==> config.mk <==
export PLATFORM = asap7
export DESIGN_NAME = uart_transceiver
export DESIGN_NICKNAME = d
export VERILOG_FILES = /design/src/rtl/uart_pkg.sv /design/src/rtl/uart_bit_timer.sv /design/src/rtl/uart_transceiver.sv
export SDC_FILE = /design/constraint.sdc
export NUM_CORES = 1
export LEC_CHECK = 0
export ABC_AREA = 1
export ABC_CLOCK_PERIOD_IN_PS = 455
export BUFFER_PORTS_ARGS = -buffer_cell BUFx3_ASAP7_75t_R
export CORE_MARGIN = 0.75
export CORE_UTILIZATION = 56
export CORNER = BC
export CTS_CLUSTER_DIAMETER = 8
export DETAILED_ROUTE_END_ITERATION = 7
export PLACE_DENSITY = 0.9
export SETUP_SLACK_MARGIN = 30.0
export SYNTH_ARGS = -nofsm -noshare
export SYNTH_HDL_FRONTEND = slang
export SYNTH_SLANG_ARGS = --single-unit
export TNS_END_PERCENT = 10
==> constraint.sdc <==
# times in ps, capacitances in fF
create_clock -name clk -period 455 [get_ports clk]
set_input_delay 0 -clock clk [delete_from_list [all_inputs] [get_ports clk]]
set_output_delay 0 -clock clk [all_outputs]
set_load 1 [all_outputs]
==> src/rtl/uart_pkg.sv <==
// ============================================================================
// Module      : uart_pkg
// Description : Shared parity-mode constants and FSM state types for the UART.
// Revision    : 1.0 - initial release
// ============================================================================
`default_nettype none

package uart_pkg;

    localparam int c_PARITY_NONE = 0;
    localparam int c_PARITY_EVEN = 1;
    localparam int c_PARITY_ODD  = 2;
    localparam int c_MIN_CPB     = 4;

    typedef enum logic [2:0] {
        TX_IDLE   = 3'd0,
        TX_START  = 3'd1,
        TX_DATA   = 3'd2,
        TX_PARITY = 3'd3,
        TX_STOP   = 3'd4
    } tx_state_t;

    typedef enum logic [2:0] {
        RX_IDLE      = 3'd0,
        RX_START     = 3'd1,
        RX_DATA      = 3'd2,
        RX_PARITY    = 3'd3,
        RX_STOP      = 3'd4,
        RX_WAIT_HIGH = 3'd5
    } rx_state_t;

endpackage

`default_nettype wire

==> src/rtl/uart_bit_timer.sv <==
// ============================================================================
// Module      : uart_bit_timer
// Description : Reloading down-counter; first interval and period latched on start.
// Revision    : 1.0 - initial release
// ============================================================================
`default_nettype none

module uart_bit_timer
    import uart_pkg::*;
#(
    parameter int CPB_W = 16
) (
    input  logic             clk,
    input  logic             rst,
    input  logic             i_start,
    input  logic [CPB_W-1:0] i_first_len,
    input  logic [CPB_W-1:0] i_period,
    output logic             o_tick
);

    logic [CPB_W-1:0] r_period;
    logic [CPB_W-1:0] r_cnt;

    // o_tick marks the last cycle of each interval; the counter then reloads itself
    always_ff @(posedge clk or posedge rst) begin
        if (rst) begin
            r_period <= CPB_W'(c_MIN_CPB);
            r_cnt    <= '0;
        end else if (i_start) begin
            r_period <= i_period;
            r_cnt    <= i_first_len - 1'b1;
        end else if (r_cnt == '0) begin
            r_cnt    <= r_period - 1'b1;
        end else begin
            r_cnt    <= r_cnt - 1'b1;
        end
    end

    assign o_tick = (r_cnt == '0);

endmodule

`default_nettype wire

==> src/rtl/uart_transceiver.sv <==
// ============================================================================
// Module      : uart_transceiver
// Description : Full-duplex UART with runtime baud, optional parity, loopback.
// Revision    : 1.0 - initial release
// ============================================================================
`default_nettype none

module uart_transceiver
    import uart_pkg::*;
#(
    parameter int DATA_BITS = 8,
    parameter int PARITY    = 0,
    parameter int STOP_BITS = 1,
    parameter int CPB_W     = 16
) (
    input  logic                 clk,
    input  logic                 rst,
    input  logic [CPB_W-1:0]     clks_per_bit,
    input  logic                 loopback,
    input  logic [DATA_BITS-1:0] tx_data,
    input  logic                 tx_valid,
    output logic                 tx_ready,
    output logic                 tx_line,
    input  logic                 rx_line,
    output logic [DATA_BITS-1:0] rx_data,
    output logic                 rx_valid,
    output logic                 parity_err,
    output logic                 frame_err,
    output logic                 rx_busy
);

    localparam int                 c_BCW       = $clog2(DATA_BITS + 1);
    localparam logic [c_BCW-1:0]   c_LAST_BIT  = c_BCW'(DATA_BITS - 1);
    localparam logic               c_LAST_STOP = (STOP_BITS == 2);
    localparam logic               c_ODD       = (PARITY == c_PARITY_ODD);
    localparam logic               c_HAS_PAR   = (PARITY != c_PARITY_NONE);

    logic [CPB_W-1:0] w_cpb;
    assign w_cpb = (clks_per_bit < CPB_W'(c_MIN_CPB)) ? CPB_W'(c_MIN_CPB) : clks_per_bit;

    // ---------------------------------------------------------------- TX
    tx_state_t            r_tx_state, w_tx_state;
    logic [DATA_BITS-1:0] r_tx_shift, w_tx_shift;
    logic [c_BCW-1:0]     r_tx_bit,   w_tx_bit;
    logic                 r_tx_stop,  w_tx_stop;
    logic                 r_tx_par,   w_tx_par;
    logic                 r_tx_line,  w_tx_line;
    logic                 w_tx_tick, w_tx_done, w_tx_accept;

    uart_bit_timer #(.CPB_W(CPB_W)) u_tx_timer (
        .clk         (clk),
        .rst         (rst),
        .i_start     (w_tx_accept),
        .i_first_len (w_cpb),
        .i_period    (w_cpb),
        .o_tick      (w_tx_tick)
    );

    always_ff @(posedge clk or posedge rst) begin
        if (rst) begin
            r_tx_state <= TX_IDLE;
            r_tx_shift <= '0;
            r_tx_bit   <= '0;
            r_tx_stop  <= 1'b0;
            r_tx_par   <= 1'b0;
            r_tx_line  <= 1'b1;
        end else begin
            r_tx_state <= w_tx_state;
            r_tx_shift <= w_tx_shift;
            r_tx_bit   <= w_tx_bit;
            r_tx_stop  <= w_tx_stop;
            r_tx_par   <= w_tx_par;
            r_tx_line  <= w_tx_line;
        end
    end

    // The last stop-bit cycle already counts as idle, so a waiting word starts with no gap
    always_comb begin
        w_tx_done   = (r_tx_state == TX_STOP) && w_tx_tick && (r_tx_stop == c_LAST_STOP);
        tx_ready    = !rst && ((r_tx_state == TX_IDLE) || w_tx_done);
        w_tx_accept = tx_valid && tx_ready;
        w_tx_state  = r_tx_state;
        w_tx_shift  = r_tx_shift;
        w_tx_bit    = r_tx_bit;
        w_tx_stop   = r_tx_stop;
        w_tx_par    = r_tx_par;
        w_tx_line   = r_tx_line;
        if (w_tx_accept) begin
            w_tx_state = TX_START;
            w_tx_shift = tx_data;
            w_tx_par   = (^tx_data) ^ c_ODD;
            w_tx_line  = 1'b0;
        end else begin
            case (r_tx_state)
                TX_IDLE: w_tx_line = 1'b1;
                TX_START: if (w_tx_tick) begin
                    w_tx_state = TX_DATA;
                    w_tx_bit   = '0;
                    w_tx_line  = r_tx_shift[0];
                end
                TX_DATA: if (w_tx_tick) begin
                    if (r_tx_bit != c_LAST_BIT) begin
                        w_tx_shift = r_tx_shift >> 1;
                        w_tx_line  = r_tx_shift[1];
                        w_tx_bit   = r_tx_bit + 1'b1;
                    end else if (c_HAS_PAR) begin
                        w_tx_state = TX_PARITY;
                        w_tx_line  = r_tx_par;
                    end else begin
                        w_tx_state = TX_STOP;
                        w_tx_stop  = 1'b0;
                        w_tx_line  = 1'b1;
                    end
                end
                TX_PARITY: if (w_tx_tick) begin
                    w_tx_state = TX_STOP;
                    w_tx_stop  = 1'b0;
                    w_tx_line  = 1'b1;
                end
                TX_STOP: if (w_tx_done) begin
                    w_tx_state = TX_IDLE;
                end else if (w_tx_tick) begin
                    w_tx_stop  = 1'b1;
                end
                default: begin
                    w_tx_state = TX_IDLE;
                    w_tx_line  = 1'b1;
                end
            endcase
        end
    end

    assign tx_line = r_tx_line;

    // ---------------------------------------------------------------- RX
    rx_state_t            r_rx_state, w_rx_state;
    logic [DATA_BITS-1:0] r_rx_shift, w_rx_shift;
    logic [DATA_BITS-1:0] r_rx_data,  w_rx_data;
    logic [c_BCW-1:0]     r_rx_bit,   w_rx_bit;
    logic                 r_rx_par,   w_rx_par;
    logic                 r_par_err,  w_par_err;
    logic                 r_frm_err,  w_frm_err;
    logic                 r_rx_valid, w_rx_valid;
    logic                 r_sync1, r_sync2, r_rx_prev;
    logic                 w_rx_in, w_rx_tick, w_rx_start;

    assign w_rx_in = loopback ? r_tx_line : rx_line;

    uart_bit_timer #(.CPB_W(CPB_W)) u_rx_timer (
        .clk         (clk),
        .rst         (rst),
        .i_start     (w_rx_start),
        .i_first_len (w_cpb >> 1),
        .i_period    (w_cpb),
        .o_tick      (w_rx_tick)
    );

    always_ff @(posedge clk or posedge rst) begin
        if (rst) begin
            r_sync1    <= 1'b1;
            r_sync2    <= 1'b1;
            r_rx_prev  <= 1'b1;
            r_rx_state <= RX_IDLE;
            r_rx_shift <= '0;
            r_rx_data  <= '0;
            r_rx_bit   <= '0;
            r_rx_par   <= 1'b0;
            r_par_err  <= 1'b0;
            r_frm_err  <= 1'b0;
            r_rx_valid <= 1'b0;
        end else begin
            r_sync1    <= w_rx_in;
            r_sync2    <= r_sync1;
            r_rx_prev  <= r_sync2;
            r_rx_state <= w_rx_state;
            r_rx_shift <= w_rx_shift;
            r_rx_data  <= w_rx_data;
            r_rx_bit   <= w_rx_bit;
            r_rx_par   <= w_rx_par;
            r_par_err  <= w_par_err;
            r_frm_err  <= w_frm_err;
            r_rx_valid <= w_rx_valid;
        end
    end

    always_comb begin
        w_rx_start = (r_rx_state == RX_IDLE) && r_rx_prev && !r_sync2;
        w_rx_state = r_rx_state;
        w_rx_shift = r_rx_shift;
        w_rx_data  = r_rx_data;
        w_rx_bit   = r_rx_bit;
        w_rx_par   = r_rx_par;
        w_par_err  = r_par_err;
        w_frm_err  = r_frm_err;
        w_rx_valid = 1'b0;
        case (r_rx_state)
            RX_IDLE: if (w_rx_start) w_rx_state = RX_START;
            // A start bit that is high again at mid-bit was a glitch
            RX_START: if (w_rx_tick) begin
                if (r_sync2) begin
                    w_rx_state = RX_IDLE;
                end else begin
                    w_rx_state = RX_DATA;
                    w_rx_bit   = '0;
                end
            end
            RX_DATA: if (w_rx_tick) begin
                w_rx_shift = {r_sync2, r_rx_shift[DATA_BITS-1:1]};
                w_rx_bit   = r_rx_bit + 1'b1;
                if (r_rx_bit == c_LAST_BIT) begin
                    if (c_HAS_PAR) w_rx_state = RX_PARITY;
                    else           w_rx_state = RX_STOP;
                end
            end
            RX_PARITY: if (w_rx_tick) begin
                w_rx_par   = r_sync2;
                w_rx_state = RX_STOP;
            end
            RX_STOP: if (w_rx_tick) begin
                w_rx_data  = r_rx_shift;
                w_par_err  = c_HAS_PAR & ((^r_rx_shift) ^ r_rx_par ^ c_ODD);
                w_frm_err  = !r_sync2;
                w_rx_valid = 1'b1;
                if (r_sync2) w_rx_state = RX_IDLE;
                else         w_rx_state = RX_WAIT_HIGH;
            end
            RX_WAIT_HIGH: if (r_sync2) w_rx_state = RX_IDLE;
            default: w_rx_state = RX_IDLE;
        endcase
    end

    assign rx_data    = r_rx_data;
    assign rx_valid   = r_rx_valid;
    assign parity_err = r_par_err;
    assign frame_err  = r_frm_err;
    assign rx_busy    = (r_rx_state != RX_IDLE);

endmodule

`default_nettype wire

==> report_table.html, run 1 <==
<table>
<tr><th>Metric</th><th>Value</th></tr>
<tr><th colspan="2">Synthesis</th></tr>
<tr><td>Flip-flop cell with the highest count after synthesis</td><td>DFFASRHQNx1_ASAP7_75t_R</td></tr>
<tr><td>Compound-Gate Fraction of Synth Area</td><td>0.180</td></tr>
<tr><td>Adder-cell share of the synthesized area</td><td>0</td></tr>
<tr><td>Synthesized-area fraction occupied by xor and xnor cells</td><td>0.0289</td></tr>
<tr><td>Number of warnings issued by yosys</td><td>1</td></tr>
<tr><td>Synthesized area</td><td>102 um^2</td></tr>
<tr><td>Top post-synthesis cells by count</td><td>INVx1_ASAP7_75t_R (137), DFFASRHQNx1_ASAP7_75t_R (109), NOR2x1_ASAP7_75t_R (92)</td></tr>
<tr><td>Gate count after technology mapping</td><td>751</td></tr>
<tr><td>Simple-Gate Fraction of Synth Area</td><td>0.300</td></tr>
<tr><td>Most frequently used cell type in the post-synthesis netlist</td><td>INVx1_ASAP7_75t_R</td></tr>
<tr><td>Fraction of registers with async set/reset</td><td>1.00</td></tr>
<tr><td>Dominant cells by area after synthesis</td><td>DFFASRHQNx1_ASAP7_75t_R (41%), NOR2x1_ASAP7_75t_R (7.9%), NAND2x1_ASAP7_75t_R (6.8%)</td></tr>
<tr><td>Dominant combinational cell family by area after synthesis</td><td>simple AND/OR/NAND/NOR gates</td></tr>
<tr><td>Top cell type's share of synthesized area</td><td>0.407</td></tr>
<tr><td>Distinct cell type count after synthesis</td><td>39</td></tr>
<tr><td>Number of flip-flops and latches in the synthesized netlist</td><td>109</td></tr>
<tr><td>Post-synthesis area per instance</td><td>0.135 um^2</td></tr>
<tr><td>Portion of the post-synthesis area used by sequential elements</td><td>0.407</td></tr>
<tr><td>Area leader, netlist</td><td>DFFASRHQNx1_ASAP7_75t_R</td></tr>
<tr><th colspan="2">Die</th></tr>
<tr><td>Total Die Area</td><td>224 um^2</td></tr>
<tr><td>Top-level port count</td><td>43</td></tr>
<tr><td>Initial Util</td><td>0.571</td></tr>
<tr><td>Number of core rows</td><td>49</td></tr>
<tr><td>Vertical die dimension</td><td>15.0 um</td></tr>
<tr><td>Core area</td><td>178 um^2</td></tr>
<tr><td>Die width</td><td>15.0 um</td></tr>
<tr><th colspan="2">STA</th></tr>
<tr><td>Worst clock skew</td><td>4.54 ps</td></tr>
<tr><td>Relative max-transition margin</td><td>0.436</td></tr>
<tr><td>Number of endpoints with negative hold slack in the final report</td><td>0</td></tr>
<tr><td>Measured slew at the worst slew-check pin</td><td>181 ps</td></tr>
<tr><td>Final critical delay including setup and external delays</td><td>373 ps</td></tr>
<tr><td>Final-report max-slew violation count</td><td>0</td></tr>
<tr><td>Setup-violating endpoint count in the final report</td><td>0</td></tr>
<tr><td>Sum of negative setup slack</td><td>0 ps</td></tr>
<tr><td>Unrepaired setup endpoints after global routing</td><td>no</td></tr>
<tr><td>Max Fclk</td><td>2680 MHz</td></tr>
<tr><td>Fin crit share</td><td>0.820</td></tr>
<tr><th colspan="2">Route</th></tr>
<tr><td>DR pass1 iterations</td><td>4</td></tr>
<tr><td>DRC marker count from the first detailed-route iteration</td><td>137</td></tr>
<tr><td>Vias post-DR</td><td>7,114</td></tr>
<tr><td>Routed Antenna Nets</td><td>0</td></tr>
<tr><td>Wire length reported by the detailed router</td><td>1880 um</td></tr>
<tr><td>Via density</td><td>6.56</td></tr>
<tr><td>Residual DRC</td><td>0</td></tr>
<tr><td>Per-cell routed wire length</td><td>1.73 um</td></tr>
<tr><th colspan="2">Setup path</th></tr>
<tr><td>R2r worst-path depth</td><td>14</td></tr>
<tr><td>Type of element capturing the critical path</td><td>flop</td></tr>
<tr><td>Worst-path maximum fanout</td><td>23</td></tr>
<tr><td>Crit Path Category</td><td>reg2reg</td></tr>
<tr><td>Data required, critical path</td><td>494 ps</td></tr>
<tr><td>Critical Path Start Type</td><td>flop</td></tr>
<tr><td>R2R Setup Slk</td><td>82 ps</td></tr>
<tr><td>Capture instance of the worst register-to-register path</td><td>u_tx_timer.r_cnt[13]</td></tr>
<tr><td>Critical R2R Launch</td><td>r_tx_state[1]</td></tr>
<tr><td>Arrival @ worst endpoint</td><td>412 ps</td></tr>
<tr><th colspan="2">Power and ir drop</th></tr>
<tr><td>Internal cell power</td><td>0.000756 W</td></tr>
<tr><td>Share of power burned in combinational logic</td><td>0.515</td></tr>
<tr><td>Leak</td><td>59.8 nW</td></tr>
<tr><td>Post-layout total power</td><td>0.00138 W</td></tr>
<tr><td>Proportion of power drawn by flip-flops and latches</td><td>0.337</td></tr>
<tr><td>Power density relative to cell area</td><td>11,600 nW/um^2</td></tr>
<tr><td>Switching power total</td><td>0.000622 W</td></tr>
<tr><td>VDD IR-drop max</td><td>3.75 mV</td></tr>
<tr><td>Clock network power share</td><td>0.148</td></tr>
<tr><td>Switch share</td><td>0.451</td></tr>
<tr><th colspan="2">CTS</th></tr>
<tr><td>Clock-pin slew reported for the worst setup and hold paths after clock tree synthesis</td><td>24 ps</td></tr>
<tr><td>Cell at the root of the clock tree</td><td>BUFx4_ASAP7_75t_R</td></tr>
<tr><td>H-Tree Depth</td><td>3</td></tr>
<tr><td>Maximum buffer depth of the clock tree</td><td>2</td></tr>
<tr><td>Skew-Pair Late Insertion Delay</td><td>52 ps</td></tr>
<tr><td>Count of cells resized by post-cts repair</td><td>0</td></tr>
<tr><td>Clock tree from TritonCTS</td><td>done</td></tr>
<tr><td>Total clock buffers created by CTS</td><td>9</td></tr>
<tr><td>Clk sink count</td><td>109</td></tr>
<tr><th colspan="2">Cells and area</th></tr>
<tr><td>Fin nets</td><td>1,011</td></tr>
<tr><td>Number of antenna diodes</td><td>0</td></tr>
<tr><td>Fraction of final layout cells with drive strength greater than 1</td><td>0.254</td></tr>
<tr><td>Number of fill cells</td><td>843</td></tr>
<tr><td>Final standard cell area without fillers</td><td>119 um^2</td></tr>
<tr><td>Number of standard cells in the final layout excluding fillers</td><td>1,085</td></tr>
<tr><td>Area added between synthesis and finish</td><td>17.5%</td></tr>
<tr><th colspan="2">Placed design</th></tr>
<tr><td>Port Buffer Count</td><td>41</td></tr>
<tr><td>Half-perimeter wire length after placement</td><td>1340 um</td></tr>
<tr><td>Cell Area, Placed</td><td>111 um^2</td></tr>
<tr><td>Routability cong.</td><td>0.571</td></tr>
<tr><td>Total instance count after detailed placement</td><td>980</td></tr>
<tr><th colspan="2">Global routing</th></tr>
<tr><td>Remaining Overflow, GRT</td><td>0</td></tr>
<tr><td>First-pass GRT wire length</td><td>3140 um</td></tr>
<tr><td>Pin count of the biggest net entering global routing</td><td>110</td></tr>
<tr><td>Via count of the first global-routing pass</td><td>6,705</td></tr>
<tr><td>GRT Resource Usage Total</td><td>0.107</td></tr>
<tr><th colspan="2">Outcome</th></tr>
<tr><td>Status</td><td>completed</td></tr>
<tr><th colspan="2">Flow run</th></tr>
<tr><td>Max-cap violations</td><td>0</td></tr>
<tr><th colspan="2">Worst hold path</th></tr>
<tr><td>Path category of the worst min-delay check</td><td>in2async</td></tr>
</table>
[power groups by stage]
stage | logic, W | clock network [W] | registers, W
final | 0.000710 | 0.000204 | 0.000464
after global routing | 0.000740 | 0.000216 | 0.000468
after CTS | 0.000707 | 0.000205 | 0.000464
after detailed placement | 0.000688 | 0 | 0.000473
after global placement | 0.000680 | 0 | 0.000471
after floorplan | 0.000628 | 0 | 0.000467
[routing by layer]
layer / vias up / track usage / routed length (um)
M2: 3912 / 0.241 / 648
M5: 0 / 0.0199 / 30
M1: 2707 / - / -
M7: - / 0 / 0
M6: 0 / 0 / 0
M3: 464 / 0.233 / 1010
M4: 31 / 0.0242 / 191
[state kept, by name, indices dropped and copies added (netlist names)]
signal               flops
u_rx_timer.r_cnt        16
u_rx_timer.r_period     16
u_tx_timer.r_cnt        16
u_tx_timer.r_period     16
r_rx_shift               8
r_tx_shift               8
rx_data                  8
r_rx_bit                 4
r_tx_bit                 4
r_rx_state               3
r_tx_state               3
frame_err                1
r_rx_prev                1
r_sync1                  1
r_sync2                  1
r_tx_stop                1
rx_valid                 1
tx_line                  1
[layout by cell type (no fill, tap or decap), types with 10 or more instances in the layout]
cell type / netlist / routed
NAND2x1_ASAP7_75t_R: 79 / 79
NAND3x1_ASAP7_75t_R: 16 / 16
BUFx3_ASAP7_75t_R: 3 / 43
OAI21x1_ASAP7_75t_R: 53 / 53
AOI21x1_ASAP7_75t_R: 21 / 21
TIEHIx1_ASAP7_75t_R: 1 / 109
INVx1_ASAP7_75t_R: 137 / 136
NAND2x2_ASAP7_75t_R: 22 / 22
DFFASRHQNx1_ASAP7_75t_R: 109 / 109
XOR2x2_ASAP7_75t_R: 10 / 10
AO21x1_ASAP7_75t_R: 57 / 57
OA21x2_ASAP7_75t_R: 19 / 19
NOR2x2_ASAP7_75t_R: 17 / 17
BUFx2_ASAP7_75t_R: 12 / 89
NOR2x1_ASAP7_75t_R: 92 / 92
AND2x2_ASAP7_75t_R: 13 / 13
AND3x1_ASAP7_75t_R: 33 / 33
[worst max-delay path by stage]
| stage | slack [ps] | depth (start not counted) | to | startpoint |
|---|---|---|---|---|
| 2_1_floorplan | 151 | 11 | u_tx_timer.r_cnt[15] | rst |
| 3_3_place_gp | 99 | 14 | u_tx_timer.r_cnt[15] | r_tx_state[1] |
| 3_5_place_dp | 92 | 14 | u_tx_timer.r_cnt[15] | r_tx_state[1] |
| 4_1_cts | 87 | 14 | u_tx_timer.r_cnt[15] | r_tx_state[1] |
| 5_1_grt | 70 | 14 | u_tx_timer.r_cnt[15] | r_tx_state[1] |
| 6_report | 82 | 14 | u_tx_timer.r_cnt[13] | r_tx_state[1] |
[per-stage QoR]
step | hold WS [ps] | utilization | setup WS (ps)
2_1_floorplan | 4.43 | - | 151
3_3_place_gp | 16.0 | 0.623 | 98.6
3_5_place_dp | 15.6 | 0.623 | 91.7
4_1_cts | 1.44 | 0.671 | 87.2
5_1_grt | 2.56 | 0.671 | 69.8
6_report | 1.80 | 0.671 | 81.8
[cells by family (layout without fill, tap and decap cells)]
| group | after synthesis | in the layout |
|---|---|---|
| simple gates | 291 | 291 |
| compound gates | 169 | 169 |
| buf+inv | 162 | 290 |
| flops | 109 | 109 |
| xor+xnor | 18 | 18 |
| other cells | 2 | 110 |
[repair_timing]
action	in CTS	in global routing
setup endpoints to repair	0	0
setup buffers	0	0
hold buffers	89	0
hold endpoints to repair	167	0
[cell type report]
type	instances	area (um^2)	share of cell area
Inverter	141	6.25	0.0524
Timing Repair Buffer	133	10.4	0.0872
Clock inverter	5	0.700	0.00587
Sequential cell	109	41.3	0.346
Multi-Input combinational cell	478	51.7	0.433
Tap cell	98	2.86	0.0240
Tie cell	110	4.81	0.0403
Clock buffer	11	1.27	0.0106
[worst max-delay path, stage by stage (launching register included)]
cell and delay [ps]:
DFFASRHQNx1_ASAP7_75t_R 59, NAND2x2_ASAP7_75t_R 14, NOR2x2_ASAP7_75t_R 11, NAND2x1_ASAP7_75t_R 11, INVx1_ASAP7_75t_R 9, NAND2x1_ASAP7_75t_R 8, AOI21x1_ASAP7_75t_R 54, NAND2x2_ASAP7_75t_R 58
NOR2x1_ASAP7_75t_R 24, NOR2x1_ASAP7_75t_R 18, NAND2x1_ASAP7_75t_R 22, NOR2x1_ASAP7_75t_R 22, NAND2x1_ASAP7_75t_R 16, OAI21x1_ASAP7_75t_R 9, NAND2x1_ASAP7_75t_R 11
No activity file was read; power rests on OpenSTA's default activity.
==> run 2, diff against run 1 <==
- ABC_CLOCK_PERIOD_IN_PS: 455 -> 380
- CORE_UTILIZATION: 56 -> 62
- PLACE_DENSITY: 0.9 -> 0.94
- clock period: 455 -> 380 ps (I/O delays scaled with it)
==> run 2 against run 1 <==
Net effect: global-route usage is 1.0 points higher; highest routed layer unchanged; hold slack about the same; die area shrank 8.7%; sequential power is 20% higher; setup slack got worse by 35 ps; largest cell class unchanged.
==> report_table.html, run 2 (synthesis gave the netlist of run 1 again) <==
<table>
<tr><th>Metric</th><th>Value</th></tr>
<tr><th colspan="2">Power and ir drop</th></tr>
<tr><td>Post-layout total power</td><td>0.00164 W</td></tr>
<tr><td>Leak</td><td>61.5 nW</td></tr>
<tr><td>Power density relative to cell area</td><td>13,700 nW/um^2</td></tr>
<tr><td>VDD IR-drop max</td><td>4.71 mV</td></tr>
<tr><th colspan="2">Die</th></tr>
<tr><td>Top-level port count</td><td>43</td></tr>
<tr><td>Initial Util</td><td>0.628</td></tr>
<tr><td>Vertical die dimension</td><td>14.3 um</td></tr>
<tr><td>Number of core rows</td><td>47</td></tr>
<tr><td>Total Die Area</td><td>204 um^2</td></tr>
<tr><td>Die width</td><td>14.3 um</td></tr>
<tr><td>Core area</td><td>162 um^2</td></tr>
<tr><th colspan="2">STA</th></tr>
<tr><td>Worst clock skew</td><td>4.01 ps</td></tr>
<tr><td>Worst Slack Setup Final</td><td>47.2 ps</td></tr>
<tr><td>Final-report max-slew violation count</td><td>0</td></tr>
<tr><td>Measured slew at the worst slew-check pin</td><td>185 ps</td></tr>
<tr><td>Number of endpoints with negative hold slack in the final report</td><td>0</td></tr>
<tr><td>Final critical delay including setup and external delays</td><td>333 ps</td></tr>
<tr><td>Max Fclk</td><td>3000 MHz</td></tr>
<tr><td>Setup-violating endpoint count in the final report</td><td>0</td></tr>
<tr><td>Fin crit share</td><td>0.876</td></tr>
<tr><td>Relative max-transition margin</td><td>0.421</td></tr>
<tr><td>Sum of negative setup slack</td><td>0 ps</td></tr>
<tr><td>Unrepaired setup endpoints after global routing</td><td>no</td></tr>
<tr><th colspan="2">Setup path</th></tr>
<tr><td>Critical path, cell by cell</td><td>INVx3 &gt; NOR2x2 &gt; NAND2x2 &gt; BUFx3 &gt; NOR2x1 &gt; AOI21x1 &gt; OAI21x1 &gt; NOR2x1 &gt; NAND2x1 &gt; NOR3x2 &gt; NAND2x1 &gt; XOR2x2</td></tr>
<tr><td>Critical Path Start Type</td><td>flop</td></tr>
<tr><td>CP max-delay cell</td><td>DFFASRHQNx1_ASAP7_75t_R</td></tr>
<tr><td>Worst-path maximum fanout</td><td>25</td></tr>
<tr><td>Data required, critical path</td><td>416 ps</td></tr>
<tr><td>Type of element capturing the critical path</td><td>flop</td></tr>
<tr><td>Critical R2R Launch</td><td>r_sync2</td></tr>
<tr><td>Crit Path Category</td><td>reg2reg</td></tr>
<tr><td>Critical path's largest stage delay</td><td>60 ps</td></tr>
<tr><td>Arrival @ worst endpoint</td><td>369 ps</td></tr>
<tr><td>Worst setup path startpoint</td><td>r_sync2</td></tr>
<tr><td>Capture instance of the worst register-to-register path</td><td>u_rx_timer.r_cnt[13]</td></tr>
<tr><td>R2r worst-path depth</td><td>12</td></tr>
<tr><td>R2R Setup Slk</td><td>47 ps</td></tr>
<tr><td>End point of the critical path</td><td>u_rx_timer.r_cnt[13]</td></tr>
<tr><th colspan="2">Cells and area</th></tr>
<tr><td>Area added between synthesis and finish</td><td>18.0%</td></tr>
<tr><td>Most common cell after layout, fill and taps aside</td><td>INVx1_ASAP7_75t_R</td></tr>
<tr><td>Most frequent cells in the layout</td><td>INVx1_ASAP7_75t_R (136), DFFASRHQNx1_ASAP7_75t_R (109), TIEHIx1_ASAP7_75t_R (109)</td></tr>
<tr><td>Fin nets</td><td>1,020</td></tr>
<tr><td>Number of antenna diodes</td><td>0</td></tr>
<tr><td>Fraction of final layout cells with drive strength greater than 1</td><td>0.260</td></tr>
<tr><th colspan="2">Global routing</th></tr>
<tr><td>Via count of the first global-routing pass</td><td>6,663</td></tr>
<tr><td>Remaining Overflow, GRT</td><td>0</td></tr>
<tr><td>First-pass GRT wire length</td><td>3150 um</td></tr>
<tr><td>Pin count of the biggest net entering global routing</td><td>110</td></tr>
<tr><td>GRT Resource Usage Total</td><td>0.117</td></tr>
<tr><th colspan="2">Placed design</th></tr>
<tr><td>Port Buffer Count</td><td>41</td></tr>
<tr><td>Routability cong.</td><td>0.577</td></tr>
<tr><td>Placement Setup Slack</td><td>50.8 ps</td></tr>
<tr><td>Half-perimeter wire length after placement</td><td>1320 um</td></tr>
<tr><th colspan="2">Route</th></tr>
<tr><td>DR pass1 iterations</td><td>4</td></tr>
<tr><td>DRC marker count from the first detailed-route iteration</td><td>183</td></tr>
<tr><td>Per-cell routed wire length</td><td>1.75 um</td></tr>
<tr><td>Residual DRC</td><td>0</td></tr>
<tr><td>Vias post-DR</td><td>7,109</td></tr>
<tr><td>Wire length reported by the detailed router</td><td>1910 um</td></tr>
<tr><td>Routed Antenna Nets</td><td>0</td></tr>
<tr><td>Via density</td><td>6.53</td></tr>
<tr><th colspan="2">Worst hold path</th></tr>
<tr><td>Path category of the worst min-delay check</td><td>in2reg</td></tr>
<tr><th colspan="2">CTS</th></tr>
<tr><td>Clock-pin slew reported for the worst setup and hold paths after clock tree synthesis</td><td>23 ps</td></tr>
<tr><td>Maximum buffer depth of the clock tree</td><td>2</td></tr>
<tr><td>H-Tree Depth</td><td>3</td></tr>
<tr><td>Clk sink count</td><td>109</td></tr>
<tr><td>Count of cells resized by post-cts repair</td><td>0</td></tr>
<tr><td>Total clock buffers created by CTS</td><td>9</td></tr>
<tr><td>Cell at the root of the clock tree</td><td>BUFx4_ASAP7_75t_R</td></tr>
<tr><td>Skew-Pair Late Insertion Delay</td><td>50 ps</td></tr>
<tr><td>Clock tree from TritonCTS</td><td>done</td></tr>
<tr><th colspan="2">Flow run</th></tr>
<tr><td>Max-cap violations</td><td>0</td></tr>
<tr><th colspan="2">Outcome</th></tr>
<tr><td>Status</td><td>completed</td></tr>
</table>
==> run 2: power breakdown <==
group	internal, W	switching (W)	leakage, nW
Clock	0.0000945	0.000143	1.27
Sequential	0.000474	0.0000828	12.0
Combinational	0.000336	0.000509	48.3
==> run 2: critical path, delay by kind of cell, from the launching register on <==
kind	cells	cell delay (ps)
buf+inv	2	58
xor+xnor	1	24
simple gates	7	125
compound gates	2	33
flops	1	60
==> run 2: what timing repair did <==
| item | CTS | global route |
|---|---|---|
| hold endpoints to repair | 163 | 25 |
| hold buffers | 82 | 4 |
| setup endpoints to repair | 0 | 2 |
| setup buffers | 0 | 7 |
==> run 2: cell type report <==
class                   count  area [um^2]
clock buffers              12         1.40
clock inverters             3        0.233
fillers                   722         41.9
inverters                 141         6.25
multi-input cells         478         51.7
flip-flops and latches    109         41.3
well taps                  94         2.74
tie cells                 110         4.81
repair buffers            142         11.3
==> run 2: worst min path at each step <==
stage	start	endpoint	slack, ps	cells past startpoint
final	clks_per_bit[1]	u_rx_timer.r_cnt[0]	2	6
after global routing	clks_per_bit[1]	u_rx_timer.r_cnt[0]	1	6
after CTS	clks_per_bit[1]	u_rx_timer.r_cnt[0]	0.5	6
after detailed placement	rx_line	r_sync1	16	2
after global placement	rx_line	r_sync1	16	2
after floorplan	loopback	r_sync1	4	1
==> run 2: metal layers <==
metal,GRT usage,wire [um],part of all wire,vias up
M7,0,0,0,-
M6,0,0,0,0
M5,0.0259,38,0.020,0
M4,0.0169,195,0.10,44
M3,0.255,1020,0.54,443
M2,0.269,648,0.34,3899
M1,-,-,-,2723
==> run 2: per-stage QoR <==
stage / hold slack, ps / cells / utilization / cell area [um^2]
finish: 1.83 / 1089 / 0.741 / 120
global route: 1.32 / 1089 / 0.741 / 120
CTS: 0.455 / 1078 / 0.734 / 119
detailed placement: 16.2 / 981 / 0.687 / 111
global placement: 16.0 / 981 / 0.687 / 111
floorplan: 4.43 / 859 / - / 106
